$ cat config.mk
export PLATFORM = asap7
export DESIGN_NAME = jtb
export DESIGN_NICKNAME = d
export VERILOG_FILES = /design/src/rtl/jtb.sv
export SDC_FILE = /design/constraint.sdc
export NUM_CORES = 2
export LEC_CHECK = 0
export ABC_CLOCK_PERIOD_IN_PS = 1110
export BUFFER_PORTS_ARGS = -buffer_cell BUFx4_ASAP7_75t_R
export CAP_MARGIN = 10
export CORE_ASPECT_RATIO = 1.2
export CORE_UTILIZATION = 50
export CORNER = TC
export DETAILED_ROUTE_END_ITERATION = 6
export PLACE_DENSITY = 0.71
export SLEW_MARGIN = 30
export SYNTH_ARGS = -nofsm -noshare
export SYNTH_HDL_FRONTEND = slang
export SYNTH_SLANG_ARGS = --single-unit
$ cat constraint.sdc
# times in ps, capacitances in fF
create_clock -name clk -period 1110 [get_ports clk]
set_input_delay 222 -clock clk [delete_from_list [all_inputs] [get_ports clk]]
set_output_delay 222 -clock clk [all_outputs]
set_load 5 [all_outputs]
$ cat src/rtl/jtb.sv
// jtb: set-associative jump target buffer, combinational lookup of pc and pc+4, tree-PLRU replacement.
// Define JTB_CONF_EN to add a 2-bit confidence counter per entry gating hits and dest replacement.
module jtb #(
   parameter int WAYS     = 4,
   parameter int SET_NUM  = 16,
   parameter int TAG_BITS = 18
) (
   input  logic        clk,
   input  logic        reset,
   input  logic [31:0] lookup_pc,
   output logic [31:0] predict_pc,
   output logic        hit,
   output logic        hit_pc,
   output logic        hit_pcp4,
   input  logic        upd_valid,
   input  logic [31:0] upd_pc,
   input  logic [31:0] upd_dest,
   input  logic        flush,
   output logic        ready
);
   localparam int IB = $clog2(SET_NUM);
   localparam int WB = $clog2(WAYS);
   localparam logic [0:0] ST_INIT = 1'b0;
   localparam logic [0:0] ST_RUN  = 1'b1;

   logic [0:0]          state;
   logic [IB-1:0]       cnt;
   logic [WAYS-1:0]     valid_q [SET_NUM];
   logic [TAG_BITS-1:0] tag_q   [SET_NUM][WAYS];
   logic [31:0]         dest_q  [SET_NUM][WAYS];
   logic [WAYS-2:0]     plru_q  [SET_NUM];
`ifdef JTB_CONF_EN
   logic [1:0]          conf_q  [SET_NUM][WAYS];
`endif

   // Tree bit = 1 steers the victim to the right subtree; a touch points the path away from the way.
   function automatic logic [WAYS-2:0] plru_touch(input logic [WAYS-2:0] p, input logic [WB-1:0] w);
      logic [WAYS-2:0] r;
      int node;
      r = p;
      for (int l = 0; l < WB; l++) begin
         node = (1 << l) - 1 + int'(w >> (WB - l));
         for (int n = 0; n < WAYS - 1; n++)
            if (n == node) r[n] = ~w[WB-1-l];
      end
      return r;
   endfunction

   function automatic logic [WB-1:0] plru_victim(input logic [WAYS-2:0] p);
      logic [WB-1:0] v;
      int node;
      v = '0;
      for (int l = 0; l < WB; l++) begin
         node = (1 << l) - 1 + int'(v);
         for (int n = 0; n < WAYS - 1; n++)
            if (n == node) v = WB'({v, p[n]});
      end
      return v;
   endfunction

   logic                run;
   logic [31:0]         pcp4;
   logic [IB-1:0]       lk_set, up_set;
   logic [TAG_BITS-1:0] lk_tag, lk_tag4, up_tag;
   logic                hpc_w, hp4_w, match, has_inv, up_en;
   logic [WB-1:0]       way_pc, way_p4, hit_way, match_way, inv_way, up_way;
   logic                unused_bits;

   assign run     = (state == ST_RUN);
   assign pcp4    = lookup_pc + 32'd4;
   assign lk_set  = lookup_pc[IB+3:4];
   assign lk_tag  = lookup_pc[TAG_BITS+1:2];
   assign lk_tag4 = pcp4[TAG_BITS+1:2];
   assign up_set  = upd_pc[IB+3:4];
   assign up_tag  = upd_pc[TAG_BITS+1:2];
   assign up_en   = run & upd_valid & ~flush;
   assign unused_bits = ^{lookup_pc, pcp4, upd_pc};

   always_comb begin
      hpc_w     = 1'b0;
      hp4_w     = 1'b0;
      way_pc    = '0;
      way_p4    = '0;
      match     = 1'b0;
      match_way = '0;
      has_inv   = 1'b0;
      inv_way   = '0;
      // Descending scan so the lowest qualifying way is the one left standing.
      for (int w = WAYS - 1; w >= 0; w--) begin
`ifdef JTB_CONF_EN
         if (valid_q[lk_set][w] && conf_q[lk_set][w][1] && tag_q[lk_set][w] == lk_tag) begin
            hpc_w = 1'b1; way_pc = WB'(w);
         end
         if (valid_q[lk_set][w] && conf_q[lk_set][w][1] && tag_q[lk_set][w] == lk_tag4) begin
            hp4_w = 1'b1; way_p4 = WB'(w);
         end
`else
         if (valid_q[lk_set][w] && tag_q[lk_set][w] == lk_tag) begin
            hpc_w = 1'b1; way_pc = WB'(w);
         end
         if (valid_q[lk_set][w] && tag_q[lk_set][w] == lk_tag4) begin
            hp4_w = 1'b1; way_p4 = WB'(w);
         end
`endif
         if (valid_q[up_set][w] && tag_q[up_set][w] == up_tag) begin
            match = 1'b1; match_way = WB'(w);
         end
         if (!valid_q[up_set][w]) begin
            has_inv = 1'b1; inv_way = WB'(w);
         end
      end
   end

   assign hit_pc     = run & hpc_w;
   assign hit_pcp4   = run & hp4_w;
   assign hit        = hit_pc | hit_pcp4;
   assign hit_way    = hpc_w ? way_pc : way_p4;
   assign predict_pc = hit_pc ? dest_q[lk_set][way_pc] : (hit_pcp4 ? dest_q[lk_set][way_p4] : 32'd0);
   assign ready      = run;
   assign up_way     = match ? match_way : (has_inv ? inv_way : plru_victim(plru_q[up_set]));

   always_ff @(posedge clk or posedge reset) begin
      if (reset) begin
         state <= ST_INIT;
         cnt   <= '0;
      end else if (state == ST_INIT) begin
         if (flush) begin
            cnt <= '0;
         end else if (cnt == IB'(SET_NUM - 1)) begin
            state <= ST_RUN;
            cnt   <= '0;
         end else begin
            cnt <= cnt + 1'b1;
         end
      end else if (flush) begin
         state <= ST_INIT;
         cnt   <= '0;
      end
   end

   // Table storage needs no reset: the INIT sweep clears valid and PLRU before any use.
   always_ff @(posedge clk) begin
      if (state == ST_INIT) begin
         valid_q[cnt] <= '0;
         plru_q[cnt]  <= '0;
      end else begin
         if (hit && !(up_en && up_set == lk_set))
            plru_q[lk_set] <= plru_touch(plru_q[lk_set], hit_way);
         if (up_en) begin
            plru_q[up_set] <= plru_touch(plru_q[up_set], up_way);
            if (match) begin
`ifdef JTB_CONF_EN
               if (dest_q[up_set][up_way] == upd_dest) begin
                  if (conf_q[up_set][up_way] != 2'd3)
                     conf_q[up_set][up_way] <= conf_q[up_set][up_way] + 2'd1;
               end else if (conf_q[up_set][up_way] <= 2'd1) begin
                  dest_q[up_set][up_way] <= upd_dest;
                  conf_q[up_set][up_way] <= 2'd2;
               end else begin
                  conf_q[up_set][up_way] <= conf_q[up_set][up_way] - 2'd1;
               end
`else
               dest_q[up_set][up_way] <= upd_dest;
`endif
            end else begin
               valid_q[up_set][up_way] <= 1'b1;
               tag_q[up_set][up_way]   <= up_tag;
               dest_q[up_set][up_way]  <= upd_dest;
`ifdef JTB_CONF_EN
               conf_q[up_set][up_way]  <= 2'd2;
`endif
            end
         end
      end
   end
endmodule

==> metrics.yaml <==
synthesis:
  synth-xor-area-share_pct: 1.010
  synth_compound_area_share_pct: 28.52
  dominantRegCellSynth: "DFFHQNx1_ASAP7_75t_R"
  syn-instance-count: 20752
  synth_area_leaders: "DFFHQNx1_ASAP7_75t_R, AO21x1_ASAP7_75t_R, NAND2x1_ASAP7_75t_R, OA211x2_ASAP7_75t_R, NOR2x1_ASAP7_75t_R"
  synth_adder_area_share_pct: 0
  syn-cell-area_um2: 2525
  dominant_combinational_cell_family_by_area_after_synthesis: "compound AO/OA/AOI/OAI gates"
  synth_sequential_area_ratio_pct: 38.32
  number_of_register_bits_inferred_by_synthesis: 3317
  synth_area_per_cell_um2: 0.1217
  synth_cell_types: 55
  post-synth-top-area-cell: "DFFHQNx1_ASAP7_75t_R"
  async_flop_share_pct: 0.1507
  synth_simple_gate_area_share_pct: 23.34
  synthDominantCellAreaShare_pct: 38.25
  synthesis.yosys.warnings: 1
placed_design:
  detailed_place_hpwl_mm: 44.41
  placed_cells: 20365
  gpl.final_weighted_congestion: 0.6344
  postPlaceCellArea_um2: 2484
  port_buffers: 107
  dp_slack_ps: -23.34
routing:
  detailroute.via_count: 185414
  dr.max_layer_used: "M7"
  routedLengthm2_mm: 23.01
  drt_wl_total_mm: 69.82
  antenna_violating_nets_post_route: 0
  dr_wl_m4_mm: 8.970
  route.detailed.drc: 0
  detail_route.first_pass.iterations: 6
  via_per_inst: 8.940
  m3_wirelength_mm: 35.29
  wl_per_cell_um: 3.367
  drt_first_iter_violations: 4861
finish:
  final_cell_count_no_fill: 20740
  final_cell_mix: "AO21x1_ASAP7_75t_R, DFFHQNx1_ASAP7_75t_R, NAND2x1_ASAP7_75t_R"
  design_area_um2: 2603
  fillCellCount: 25106
  num_antenna_cells: 0
  layout.cells.most_common: "AO21x1_ASAP7_75t_R"
  drive_above_1_share_pct: 27.52
  layout-area-overhead-vs-synth_pct: 3.073
  layout.nets: 19833
timing:
  max-slew-margin-rel_pct: 6.167
  setup-violations-final: 32
  post_route_setup_tns_ps: -866.8
  max_freq_mhz: 874.0
  timing.final.crit_share_pct: 103.1
  timing.final.max_slew_violations: 0
  finalHoldViolCount: 0
  setup_slack_ps: -34.17
  tightestPinTransition_ps: 300.3
  period_needed_ps: 1144
  worst_clock_skew_on_the_final_layout_ps: 18.22
  rsz0062_at_grt: "true"
worst_setup_path:
  critPathCaptureType: "output port"
  critical_path_buf_inv_count: 5
  timing.critical_path.slowest_cell_delay_ps: 70
  path_class: "input port to output port"
  worst_setup_path_start_kind: "input port"
  crit_arrival_ps: 922
  crit_family: "compound AO/OA/AOI/OAI gates"
  cpMostUsedCell: "OA211x2_ASAP7_75t_R"
  path_max_fanout: 22
  cp.required_ps: 888
  worst_path_max_delay_cell: "OA211x2_ASAP7_75t_R"
  path_cells: "BUFx12 > BUFx12f > AND2x4 > BUFx10 > OA211x2 > OR4x1 > AOI22x1 > BUFx3 > NAND2x1 > OA211x2 > AND5x1 > AO21x1 > OR2x2 > OA211x2 > OA21x2 > OR2x2 > BUFx4f"
job:
  drv_cap: 0
power:
  part_of_the_total_power_dissipated_in_sequential_elements_pct: 46.8
  internal_power_uw: 5795
  standby_leakage_power_uw: 2.619
  power.density_nw_per_um2: 2935
  p_sw_uw: 1842
  ir_drop_mv: 2.982
  switching_fraction_pct: 24.11
  share_comb_of_total_power_pct: 11.3
  clockPowerShare_pct: 41.9
clock_network:
  clkLatencyLatePin_ps: 138
  cts-buffers-inserted: 179
  clock_tree_from_tritoncts: "built"
  clk_pin_slew_worst_paths_ps: 20
  hold_buffers: 0
  ctsHtreeMaxLevel: 4
  clock-sinks: 3317
  clk_root_buffer_cell: "BUFx16f_ASAP7_75t_R"
  cts_buffer_depth: 4
floorplanning:
  floorplan.initialDensity_pct: 50.12
  floorplan.io_pins: 136
  total_die_area_um2: 5340
  die_w_um: 66.87
  fp-row-count: 288
  fp.coreArea_um2: 5039
  die-height_um: 79.85
global_routing:
  grt_pass1_vias: 158091
  overflow: 0
  grt_use_total_pct: 14.88
  largest_net_degree_at_the_start_of_global_routing: 153
  grt_first_pass_wirelength_mm: 98.62
status:
  violations: "negative setup slack"
  run_status: "finished with violations"
worst_hold_path:
  holdCritPathClass: "register to register"
-- power by group through the flow --
stage | Sequential, uW | Combinational, uW | Clock [uW]
after floorplan | 3700 | 682 | 0
after global placement | 3700 | 822 | 0
after detailed placement | 3700 | 826 | 0
after CTS | 3580 | 828 | 3200
after global routing | 3570 | 880 | 3300
final | 3580 | 860 | 3200
-- sequential cells by signal (all words and copies together), names as in the netlist --
register,cells
cnt,4
dest_q,2048
plru_q,48
ready,1
tag_q,1152
valid_q,64
-- through the flow --
step           total power (uW)  hold slack (ps)  utilization (%)
6_report                   7640            50.84            51.66
5_1_grt                    7747            51.76            51.66
4_1_cts                    7607            51.22            51.27
3_5_place_dp               4525            50.57            49.30
3_3_place_gp               4521            50.63            49.28
2_1_floorplan              4379            49.40                -
-- synthesized netlist by cell type (187+ instances only) --
| cell type | number |
|---|---|
| AND2x2_ASAP7_75t_R | 995 |
| AND3x1_ASAP7_75t_R | 638 |
| AO21x1_ASAP7_75t_R | 3395 |
| BUFx2_ASAP7_75t_R | 1775 |
| BUFx3_ASAP7_75t_R | 218 |
| DFFHQNx1_ASAP7_75t_R | 3312 |
| INVx1_ASAP7_75t_R | 1545 |
| NAND2x1_ASAP7_75t_R | 2470 |
| NOR2x1_ASAP7_75t_R | 1547 |
| OA211x2_ASAP7_75t_R | 1655 |
| OA21x2_ASAP7_75t_R | 1216 |
| OAI21x1_ASAP7_75t_R | 187 |
| OR3x1_ASAP7_75t_R | 568 |
-- area by class of cell --
cell class                      count  area [um^2]  share of cell area, %
Multi-Input combinational cell  13847         1336                  51.34
Clock buffer                      281        93.20                  3.581
Inverter                         1548        68.15                  2.618
Tie cell                            5       0.2187               0.008402
Tap cell                          866        25.25                 0.9702
Timing Repair Buffer              835        106.1                  4.076
Sequential cell                  3317        967.7                  37.18
Clock inverter                     41        6.094                 0.2341
-- logic make-up (layout without fill, tap and decap cells) --
group,after synthesis,count (layout)
AO/OA/AOI/OAI,7044,7044
AND/OR/NAND/NOR,6644,6644
buffers and inverters,3587,2705
flip-flops,3317,3317
XOR/XNOR,159,159
other,1,5
-- per-layer routing --
layer / vias up / track usage (%)
M6: 7 / 0.001155
M1: 67899 / -
M7: - / 0
M4: 1216 / 3.675
M5: 35 / 3.362
M2: 103200 / 32.76
M3: 13057 / 32.25
-- timing repair --
| item | 4_1_cts | 5_1_grt |
|---|---|---|
| gates cloned | 0 | 5 |
| setup buffers | 1 | 6 |
| resized for setup | 7 | 90 |
| pin swaps | 9 | 32 |
| setup endpoints to repair | 31 | 32 |
-- worst register-to-register path, stage by stage (launching register included) --
cell,delay [ps]
DFFHQNx1_ASAP7_75t_R,64
NAND2x1_ASAP7_75t_R,12
OA211x2_ASAP7_75t_R,39
OA33x2_ASAP7_75t_R,41
OA211x2_ASAP7_75t_R,47
AOI22x1_ASAP7_75t_R,20
AND3x1_ASAP7_75t_R,32
AND5x1_ASAP7_75t_R,43
AND4x1_ASAP7_75t_R,65
AO211x2_ASAP7_75t_R,52
AO21x1_ASAP7_75t_R,57
BUFx6f_ASAP7_75t_R,43
OR2x2_ASAP7_75t_R,60
NOR2x1_ASAP7_75t_R,99
OA21x2_ASAP7_75t_R,60
-- final timing paths --
kind	start	endpoint	slack (ps)	cells past startpoint
worst max-delay path	lookup_pc[5]	predict_pc[18]	-34	17
worst min-delay path	tag_q[10][57]	tag_q[10][57]	51	1
worst max register to register	tag_q[7][42]	tag_q[4][24]	366	14
worst min register to register	tag_q[10][57]	tag_q[10][57]	51	1
max in group asynchronous	reset	ready	974	2
min in group asynchronous	reset	cnt[1]	110	2
Power figures use the tool's default switching activity.
